`src/rtl/range_frame_sender.sv`:
```
// Transmit side of the go/finish framed sample protocol: buffers samples in a
// circular FIFO and, on a start command, emits one contiguous frame of len words.
module range_frame_sender #(
    parameter int WIDTH = 16,
    parameter int DEPTH = 8,
    parameter int LENW  = $clog2(DEPTH + 1)
) (
    input  logic             clock,
    input  logic             reset,
    input  logic [WIDTH-1:0] in_data,
    input  logic             in_valid,
    output logic             in_ready,
    input  logic             start,
    input  logic [LENW-1:0]  len,
    output logic             start_ready,
    output logic             busy,
    output logic [WIDTH-1:0] data_out,
    output logic             go,
    output logic             finish,
    output logic             done,
    output logic             cmd_error,
    output logic [LENW-1:0]  fifo_count
);

    localparam int PTRW = $clog2(DEPTH);

    typedef enum logic [1:0] {
        IDLE,
        ARM,
        SEND
    } state_t;

    state_t           state_q, state_d;
    logic [WIDTH-1:0] mem_q [DEPTH];
    logic [PTRW-1:0]  wr_ptr_q, wr_ptr_d;
    logic [PTRW-1:0]  rd_ptr_q, rd_ptr_d;
    logic [LENW-1:0]  count_q, count_d;
    logic [LENW-1:0]  remaining_q, remaining_d;
    logic             first_q, first_d;
    logic             done_q, done_d;
    logic             cmd_error_q, cmd_error_d;
    logic             push;
    logic             pop;
    logic             len_ok;

    assign in_ready = (count_q != LENW'(DEPTH));
    assign push     = in_valid && in_ready;
    assign pop      = (state_q == SEND);
    // A one-word frame would need go and finish together, so it is refused.
    assign len_ok   = (len >= LENW'(2)) && (len <= LENW'(DEPTH));

    always_comb begin
        wr_ptr_d = wr_ptr_q;
        rd_ptr_d = rd_ptr_q;
        count_d  = count_q;
        if (push) begin
            wr_ptr_d = wr_ptr_q + PTRW'(1);
        end
        if (pop) begin
            rd_ptr_d = rd_ptr_q + PTRW'(1);
        end
        if (push && !pop) begin
            count_d = count_q + LENW'(1);
        end else if (!push && pop) begin
            count_d = count_q - LENW'(1);
        end
    end

    always_comb begin
        state_d     = state_q;
        remaining_d = remaining_q;
        first_d     = 1'b0;
        done_d      = 1'b0;
        cmd_error_d = 1'b0;
        unique case (state_q)
            IDLE: begin
                if (start) begin
                    if (len_ok) begin
                        remaining_d = len;
                        state_d     = ARM;
                    end else begin
                        cmd_error_d = 1'b1;
                    end
                end
            end
            ARM: begin
                // Waiting for the whole frame keeps SEND free of gaps.
                if (count_q >= remaining_q) begin
                    state_d = SEND;
                    first_d = 1'b1;
                end
            end
            SEND: begin
                remaining_d = remaining_q - LENW'(1);
                if (remaining_q == LENW'(1)) begin
                    state_d = IDLE;
                    done_d  = 1'b1;
                end
            end
            default: state_d = IDLE;
        endcase
    end

    always_ff @(posedge clock or posedge reset) begin
        if (reset) begin
            state_q     <= IDLE;
            wr_ptr_q    <= '0;
            rd_ptr_q    <= '0;
            count_q     <= '0;
            remaining_q <= '0;
            first_q     <= 1'b0;
            done_q      <= 1'b0;
            cmd_error_q <= 1'b0;
        end else begin
            state_q     <= state_d;
            wr_ptr_q    <= wr_ptr_d;
            rd_ptr_q    <= rd_ptr_d;
            count_q     <= count_d;
            remaining_q <= remaining_d;
            first_q     <= first_d;
            done_q      <= done_d;
            cmd_error_q <= cmd_error_d;
        end
    end

    always_ff @(posedge clock) begin
        if (push) begin
            mem_q[wr_ptr_q] <= in_data;
        end
    end

    assign data_out    = (state_q == SEND) ? mem_q[rd_ptr_q] : '0;
    assign go          = (state_q == SEND) && first_q;
    assign finish      = (state_q == SEND) && (remaining_q == LENW'(1));
    assign done        = done_q;
    assign cmd_error   = cmd_error_q;
    assign busy        = (state_q != IDLE);
    assign start_ready = (state_q == IDLE);
    assign fifo_count  = count_q;

endmodule
```
`config.mk`:
```
export PLATFORM = ihp-sg13g2
export DESIGN_NAME = range_frame_sender
export DESIGN_NICKNAME = d
export VERILOG_FILES = /design/src/rtl/range_frame_sender.sv
export SDC_FILE = /design/constraint.sdc
export NUM_CORES = 1
export LEC_CHECK = 0
export BUFFER_PORTS_ARGS = -buffer_cell sg13g2_buf_1
export CAP_MARGIN = 20
export CORE_MARGIN = 20
export CORE_UTILIZATION = 45
export CTS_CLUSTER_SIZE = 4
export DETAILED_ROUTE_END_ITERATION = 7
export PLACE_DENSITY = 0.72
export SLEW_MARGIN = 25
export SYNTH_ARGS = -nofsm -noshare
export SYNTH_HDL_FRONTEND = slang
export SYNTH_SLANG_ARGS = --single-unit
```
`constraint.sdc`:
```
create_clock -name clock -period 1.5 [get_ports clock]
set_input_delay 0.3 -clock clock [delete_from_list [all_inputs] [get_ports clock]]
set_output_delay 0.3 -clock clock [all_outputs]
set_load 0.01 [all_outputs]
```
==> flow_summary.toml, run 1 <==
[run_status]
status = "finished with violations"
violations = "fanout limit, setup timing"

[die]
start_util = 0.460
die_w_um = 209
core.rowCount = 44
dieArea_um2 = 43900
pin_count = 51
coreArea_um2 = 28100
tap_cells = 0
die_h_um = 209

[global_routing]
grt-ovfl-total = 0
grt_pass1_wl_mm = 34.8
grtUsageTotal = 0.0692
grt_pass1_vias = 4905
antenna_found_initial = 0
grt_max_degree = 17

[setup_path]
setup.worst_path.end = "data_out[15]"
r2r-start = "fifo_count[0]$_DFFE_PP0P_"
rrSetupSlack_ps = 130
crit_start = "rd_ptr_q[0]$_DFFE_PP0P_"
critical_path_arrival_ps = 1220
path_class = "register to primary output"
path_max_fanout = 8
start_kind = "register"
rr_worst_depth = 5
cp.required_ps = 1200
r2r_end = "mem_q[3][13]$_DFFE_PP_"
worst_setup_path_end_kind = "primary output"

[timing]
worst_pin_slew_ps = 256
period_minus_slack_ps = 1520
slew_headroom = 0.898
finalHoldViolCount = 0
clock_skew_ps = 3.91
fin_ws_ps = -22.6
final_max_slew_viol_count = 0
setup_viol = 9
rsz0062_at_grt = "true"
fin_crit_sh = 1.02
max_clock_freq_ghz = 0.657
drv_fanout = 1

[clocking]
clock_sinks = 147
cts_tree = "done"
clkTransAtPathRegs_ps = 30
clk_path_buf_depth = 3
cts_hold_buf = 0
insertion_delay_ps = 370
cts-root-buf = "buf_8"
cts_buffers = 49
cts_htree_levels = 5

[power]
swShare = 0.227
seq_power_share = 0.475
switching_power_mw = 4.20
power_frac_clock = 0.247
p_int_mw = 14.3
p_leak_nw = 884
power.total_mw = 18.5
ir_worst_vdd_mv = 12.1
power_frac_comb = 0.278
powerDensity_nw_per_um2 = 1160

[synthesis]
synth_area_um2 = 12900
ys_warn_count = 1
synth_seq_cells = 147
syn_area_per_cell_um2 = 25.1
synth_cell_types = 32
syn_inst = 516
yosysSeqAreaShare = 0.557

[cells_and_area]
drive_gt1_frac = 0.165
num_antenna_cells = 0
fin_nets = 771
num-fill-cells = 1405
stdcell_count = 758
fin_area_um2 = 15900
synthToLayoutAreaGrowth_pct = 23.4

[detailed_routing]
drt-vias-per-instance = 5.83
drc = 0
post_drt_wl_per_cell_um = 29.1
drt_iter0_markers = 198
ant_nets = 0
drt_pass1_iterations = 4
vias = 4418
wirelength_mm = 22.0

[hold_path]
hp-class = "input pin to asynchronous set/reset pin"

[flow_run]
cap_violations = 0

[placed_design]
numPortBuffers = 50
gp_congestion = 0.492
dp.cells = 689
place_hpwl_mm = 15.8
placed_area_um2 = 14000
==> logic make-up (layout without fill, tap and decap cells) <==
family | Yosys count | count (layout) | synth area share
AOI/OAI and AO/OA | 39 | 39 | 0.0310
xor gates and xnor gates | 9 | 9 | 0.0101
buffers and inverters | 64 | 179 | 0.0563
DFF | 147 | 147 | 0.557
muxes | 161 | 161 | 0.275
other | 1 | 128 | 0.000561
and+or+nand+nor | 95 | 95 | 0.0696
==> layout make-up <==
class                   count  area, um2  area share
repair buffers            109       1100      0.0688
clock buffers              49       1500      0.0943
multi-input cells         304       5100       0.320
flip-flops and latches    147       7200       0.452
tie cells                 128        929      0.0582
inverters                   8       43.5     0.00273
clock inverters            13       70.8     0.00444
==> placed cells by master (no fill, tap or decap), drive strengths merged, types with 6 or more instances in the layout <==
master    n
buf     158
dfrbpq  147
mux2    129
tiehi   128
mux4     32
nand2b   22
inv      21
nand2    21
a21oi    21
nor2     10
nor2b     9
xnor2     9
nand4     8
a21o      7
nor4      7
a22oi     6
==> power groups by stage <==
stage               registers (mW)  logic (mW)  clock network, mW
floorplan                     8.47        3.95                  0
CTS                           8.80        4.99               4.62
global placement              8.77        4.58                  0
detailed placement            8.84        4.68                  0
finish                        8.79        5.15               4.58
global route                  8.96        5.56               4.82
==> timing repair <==
action                                  CTS  global route
endpoints found under the setup margin   16            17
pin swaps                                 6             8
setup buffers                             2             5
gates resized for setup                  35            28
==> Yosys cell counts <==
library cell / n / share of area
buf_4: 7 / 0.0079
o21ai_1: 4 / 0.0028
nand4_1: 8 / 0.0067
xnor2_1: 9 / 0.010
nand3_1: 4 / 0.0028
nor2b_1: 9 / 0.0063
inv_1: 8 / 0.0034
a21o_1: 7 / 0.0069
buf_2: 8 / 0.0056
nor2_1: 9 / 0.0051
a22oi_1: 6 / 0.0050
nor4_2: 4 / 0.0067
nand2b_1: 22 / 0.015
a221oi_1: 1 / 0.0011
nor3_1: 4 / 0.0028
nor4_1: 3 / 0.0025
or4_1: 1 / 0.0011
mux4_1: 32 / 0.094
or2_1: 1 / 0.00070
nand2_1: 21 / 0.012
nand3b_1: 1 / 0.00098
dfrbpq_1: 147 / 0.56
mux2_1: 129 / 0.18
buf_1: 28 / 0.016
a21oi_2: 1 / 0.0011
and3_1: 1 / 0.00098
or3_1: 2 / 0.0020
tiehi: 1 / 0.00056
nor2_2: 1 / 0.00084
a21oi_1: 20 / 0.014
buf_8: 13 / 0.024
and2_1: 4 / 0.0028
==> through the flow <==
stage | worst slack, ps | util | hold WS, ps | TNS [ps]
6_report | -22.6 | 0.568 | 207 | -102
5_1_grt | -109 | 0.568 | 199 | -1310
3_3_place_gp | 56.5 | 0.498 | 308 | 0
4_1_cts | -71.9 | 0.562 | 188 | -742
3_5_place_dp | -0.0566 | 0.498 | 310 | -0.0566
2_1_floorplan | 286 | - | 299 | 0
==> state kept, by name, summed over array words and instances, names as in the netlist <==
register     cells
mem_q          128
fifo_count       4
remaining_q      4
rd_ptr_q         3
wr_ptr_q         3
state_q          2
cmd_error        1
done             1
first_q          1
==> per-layer routing <==
| layer | vias up | global-route usage | wire length, um |
|---|---|---|---|
| Metal5 | - | 0 | 0 |
| Metal4 | 0 | 0.000502 | 305 |
| Metal3 | 59 | 0.107 | 9230 |
| Metal2 | 2011 | 0.178 | 12500 |
| Metal1 | 2348 | - | - |
==> critical path, stage by stage, from the launching register on <==
cell,delay [ps]
dfrbpq_2,200
buf_8,100
buf_16,90
mux4_1,210
nand2_2,60
a21oi_2,100
buf_2,100
==> worst min-delay path by stage <==
| stage | start | to | depth (start not counted) |
|---|---|---|---|
| after floorplan | mem_q[0][0]$_DFFE_PP_ | mem_q[0][0]$_DFFE_PP_ | 1 |
| after global placement | mem_q[2][11]$_DFFE_PP_ | mem_q[2][11]$_DFFE_PP_ | 1 |
| after detailed placement | mem_q[7][12]$_DFFE_PP_ | mem_q[7][12]$_DFFE_PP_ | 1 |
| after CTS | reset | remaining_q[1]$_DFFE_PP0P_ | 2 |
| after global routing | reset | remaining_q[1]$_DFFE_PP0P_ | 2 |
| final | reset | remaining_q[1]$_DFFE_PP0P_ | 2 |
Note: power is estimated with default switching activity, not from simulation.
==> run 2: changes to the inputs <==
--- a/constraint.sdc
+++ b/constraint.sdc
@@ -3,2 +3,2 @@
 set_output_delay 0.3 -clock clock [all_outputs]
-set_load 0.01 [all_outputs]
+set_load 0.005 [all_outputs]
==> flow_summary.toml, run 2 (synthesis gave the netlist of run 1 again) <==
[detailed_routing]
metal2Wirelength_mm = 12.6
wl_metal4_um = 234
wirelength_mm = 22.0
drt-vias-per-instance = 5.85
drt_iter0_markers = 187
drt_pass1_iterations = 4
post_drt_wl_per_cell_um = 28.9
ant_nets = 0
vias = 4442
wl_metal3_mm = 9.13
drc = 0

[die]
start_util = 0.460
die_w_um = 209
pin_count = 51
die_h_um = 209
tap_cells = 0
core.rowCount = 44
dieArea_um2 = 43900
coreArea_um2 = 28100

[placed_design]
gp_congestion = 0.493
place_hpwl_mm = 15.8
pre_cts_ws_ps = 7.10
dp.cells = 691
placed_area_um2 = 14000
numPortBuffers = 50

[setup_path]
path_buf_inv = 3
path_cells = "buf_8, buf_16, mux4_1, nand2b_1, a21oi_2, buf_2"
rr_worst_depth = 5
critical_path_arrival_ps = 1210
path_class = "register to primary output"
rrSetupSlack_ps = 120
r2r_end = "mem_q[0][9]$_DFFE_PP_"
crit_family = "buffers and inverters"
r2r-start = "fifo_count[3]$_DFFE_PP0P_"
cp.required_ps = 1200
start_kind = "register"
crit_path_max_incr_delay_ps = 200
slowest_stage = "mux4_1"
worst_setup_path_end_kind = "primary output"
path_max_fanout = 8
crit_start = "rd_ptr_q[0]$_DFFE_PP0P_"

[run_status]
status = "finished with violations"
violations = "fanout limit, setup timing"

[timing]
fin_crit_sh = 1.01
slew_headroom = 0.906
period_minus_slack_ps = 1510
clock_skew_ps = 5.08
final_max_slew_viol_count = 0
fin_ws_ps = -12.0
rsz0062_at_grt = "true"
finalHoldViolCount = 0
drv_fanout = 1
worst_pin_slew_ps = 237
setup_viol = 4
max_clock_freq_ghz = 0.661
holdWs_ps = 197

[cells_and_area]
final_cell_mix = "dfrbpq_1 (145), mux2_1 (129), tiehi (128)"
largest-register = "mem_q"
num_antenna_cells = 0
fin_area_um2 = 16000
final_common_cell = "dfrbpq_1"
stdcell_count = 759
largest_register_ffs = 128
drive_gt1_frac = 0.169
synthToLayoutAreaGrowth_pct = 23.8
num-fill-cells = 1396
fin_nets = 772

[global_routing]
grt-ovfl-total = 0
grtUsageTotal = 0.0681
grt_pass1_vias = 4887
antenna_found_initial = 0
grt_pass1_wl_mm = 34.6
grt_max_degree = 17

[clocking]
cts-root-buf = "buf_8"
clk_path_buf_depth = 3
cts_buffers = 49
cts_htree_levels = 5
clock_sinks = 147
insertion_delay_ps = 370
clkTransAtPathRegs_ps = 30
cts_tree = "done"
cts_hold_buf = 0

[power]
powerDensity_nw_per_um2 = 1160
p_leak_nw = 882
ir_worst_vdd_mv = 8.46

[hold_path]
min_to = "fifo_count[3]$_DFFE_PP0P_"
hp-class = "input pin to register"
hp-start = "in_valid"
hold_depth = 3

[flow_run]
cap_violations = 0
==> run 2: cell types whose count changed in the layout (fill, tap and decap cells not counted), sizes merged <==
cell	delta
buf	+1
==> run 2: tightest hold or removal path, stage by stage <==
cell and delay, ps:
buf_1 90, nand4_1 80, a22oi_1 50
==> run 2: cell type report <==
class	instances	area, um2	area share
repair buffers	110	1150	0.0716
multi-input cells	304	5110	0.319
flip-flops and latches	147	7200	0.450
inverters	8	43.5	0.00272
clock buffers	49	1500	0.0940
tie cells	128	929	0.0580
clock inverters	13	70.8	0.00442
==> run 2: worst max path at each step <==
stage | to | slack (ps) | cells after the start
global placement | mem_q[4][14]$_DFFE_PP_ | 50 | 6
detailed placement | mem_q[0][14]$_DFFE_PP_ | 7 | 6
floorplan | data_out[10] | 310 | 5
global route | data_out[15] | -90 | 6
finish | data_out[15] | -10 | 6
CTS | data_out[15] | -40 | 6
==> run 2: metal layers <==
metal | vias up | GRT usage | part of all wire
Metal1 | 2350 | - | -
Metal3 | 57 | 0.102 | 0.42
Metal5 | - | 0 | 0.00014
Metal4 | 2 | 0 | 0.011
Metal2 | 2033 | 0.179 | 0.57
==> run 2: power by group <==
| part | total [mW] | switching (mW) | internal [mW] |
|---|---|---|---|
| combinational | 5.15 | 1.98 | 3.17 |
| sequential | 8.80 | 0.801 | 8.00 |
| clock | 4.57 | 1.39 | 3.18 |
| total | 18.5 | 4.16 | 14.4 |
==> run 2: repair_timing <==
item,in CTS,in global routing
gates resized for setup,45,26
setup buffers,6,0
endpoints found under the hold margin,0,0
setup endpoints to repair,14,22
pin swaps,2,7
==> run 2: per-stage QoR <==
stage / util / power (mW) / TNS [ps]
after floorplan: - / 12.4 / 0
after global placement: 0.500 / 13.3 / 0
after detailed placement: 0.500 / 13.5 / 0
after CTS: 0.566 / 18.5 / -200
after global routing: 0.570 / 19.3 / -868
final: 0.570 / 18.5 / -34.2
==> run 3: changes to the inputs <==
Settings changed: CAP_MARGIN 20 to not set.
Clock period 1.5 ns to 1.8 ns, I/O delays scaled along.
==> flow_summary.toml, run 3 (synthesis gave the netlist of run 1 again) <==
[detailed_routing]
highest_layer = "Metal5"
post_drt_wl_per_cell_um = 29.0
ant_nets = 0
drt_iter0_markers = 190
wl_metal4_um = 457
vias = 4381
wirelength_mm = 21.9
drt_pass1_iterations = 4
drt-vias-per-instance = 5.82
drc = 0
metal2Wirelength_mm = 12.2
wl_metal3_mm = 9.19

[die]
die_w_um = 209
die_h_um = 209
coreArea_um2 = 28100
dieArea_um2 = 43900
start_util = 0.460
pin_count = 51
tap_cells = 0
core.rowCount = 44

[setup_path]
path_max_fanout = 5
cp.required_ps = 1440
rr_worst_depth = 5
worst_setup_path_end_kind = "primary output"
r2r_end = "mem_q[5][12]$_DFFE_PP_"
start_kind = "register"
path_class = "register to primary output"
rrSetupSlack_ps = 370
critical_path_arrival_ps = 1350
r2r-start = "fifo_count[3]$_DFFE_PP0P_"

[timing]
max_clock_freq_ghz = 0.583
worst_pin_slew_ps = 273
drv_fanout = 1
finalHoldViolCount = 0
clock_skew_ps = 6.10
period_minus_slack_ps = 1710
fin_crit_sh = 0.952
final_max_slew_viol_count = 0
slew_headroom = 0.891
fin_ws_ps = 86.0
tns_ps = 0
rsz0062_at_grt = "false"
setup_viol = 0

[cells_and_area]
final_cell_mix = "dfrbpq_1 (146), mux2_1 (129), tiehi (128)"
drive_gt1_frac = 0.0943
largest-register = "mem_q"
fin_nets = 766
num_antenna_cells = 0
final_common_cell = "dfrbpq_1"
synthToLayoutAreaGrowth_pct = 20.5
largest_register_ffs = 128
fin_util = 0.554
stdcell_count = 753

[power]
p_leak_nw = 897
ir_worst_vdd_mv = 15.3
powerDensity_nw_per_um2 = 962

[flow_run]
cap_violations = 0

[clocking]
clock_sinks = 147
clkTransAtPathRegs_ps = 30
cts-root-buf = "buf_8"
clk_path_buf_depth = 3
cts_htree_levels = 5
cts_tree = "done"
cts_buffers = 49
cts_hold_buf = 0
insertion_delay_ps = 370

[global_routing]
grt_pass1_vias = 4855
grt-ovfl-total = 0
grt_max_degree = 17
antenna_found_initial = 0
grtUsageTotal = 0.0674
grt_pass1_wl_mm = 34.1

[placed_design]
place_hpwl_mm = 16.2
dp.cells = 688
numPortBuffers = 50
gp_congestion = 0.491
pre_cts_ws_ps = 223

[run_status]
status = "finished with violations"
violations = "fanout limit"

[hold_path]
hp-start = "in_valid"
hp-class = "input pin to register"
hold_depth = 3
min_to = "fifo_count[3]$_DFFE_PP0P_"
[run 3: cell types whose count changed in the layout (fill, tap and decap cells not counted), moves of 2 or more]
cell	delta
buf_2	-19
a21oi_1	+13
nand2_2	-10
buf_16	-2
buf_1	+25
a21oi_2	-13
buf_8	-9
nand2_1	+10
[run 3: area by class of cell]
cell class,instances,area [um2]
fillers,1434,12500
multi-input cells,304,4990
flip-flops and latches,147,7200
tie cells,128,929
clock inverters,13,70.8
repair buffers,104,838
clock buffers,49,1500
inverters,8,43.5
[run 3: per-layer routing]
metal,vias up,GRT usage
Metal1,2331,-
Metal4,3,0.000703
Metal2,1957,0.176
Metal5,-,0
Metal3,90,0.102
[run 3: repair_timing]
action / CTS / global route
gates cloned: 0 / 0
gates resized for setup: 4 / 3
setup endpoints to repair: 8 / 11
setup buffers: 3 / 0
[run 3: worst max-delay path, stage by stage (launching register included)]
cell      delay [ps]
dfrbpq_1         180
buf_2            110
buf_2            160
mux4_1           260
nand2b_1          50
a21oi_1          120
buf_1            110
[run 3: how the worst max path moves through the flow]
| stage | from | to | slack [ps] | cells past startpoint |
|---|---|---|---|---|
| 6_report | rd_ptr_q[0]$_DFFE_PP0P_ | data_out[5] | 90 | 6 |
| 5_1_grt | rd_ptr_q[0]$_DFFE_PP0P_ | data_out[5] | 1 | 6 |
| 4_1_cts | rd_ptr_q[0]$_DFFE_PP0P_ | data_out[7] | 9 | 6 |
| 3_5_place_dp | in_valid | mem_q[4][6]$_DFFE_PP_ | 220 | 6 |
| 3_3_place_gp | in_valid | mem_q[5][0]$_DFFE_PP_ | 230 | 6 |
| 2_1_floorplan | rd_ptr_q[0]$_DFFE_PP0P_ | data_out[10] | 550 | 5 |
[run 3: power by group]
part           internal [mW]  switching, mW
Clock                   2.65           1.14
Sequential              6.67          0.679
Combinational           2.35           1.51
[run 3: stage by stage]
step | power [mW] | instance area [um2] | hold slack [ps]
2_1_floorplan | 10.3 | 13800 | 299
3_3_place_gp | 11.0 | 13900 | 308
3_5_place_dp | 11.2 | 13900 | 309
4_1_cts | 15.1 | 15600 | 243
5_1_grt | 15.7 | 15600 | 245
6_report | 15.0 | 15600 | 265
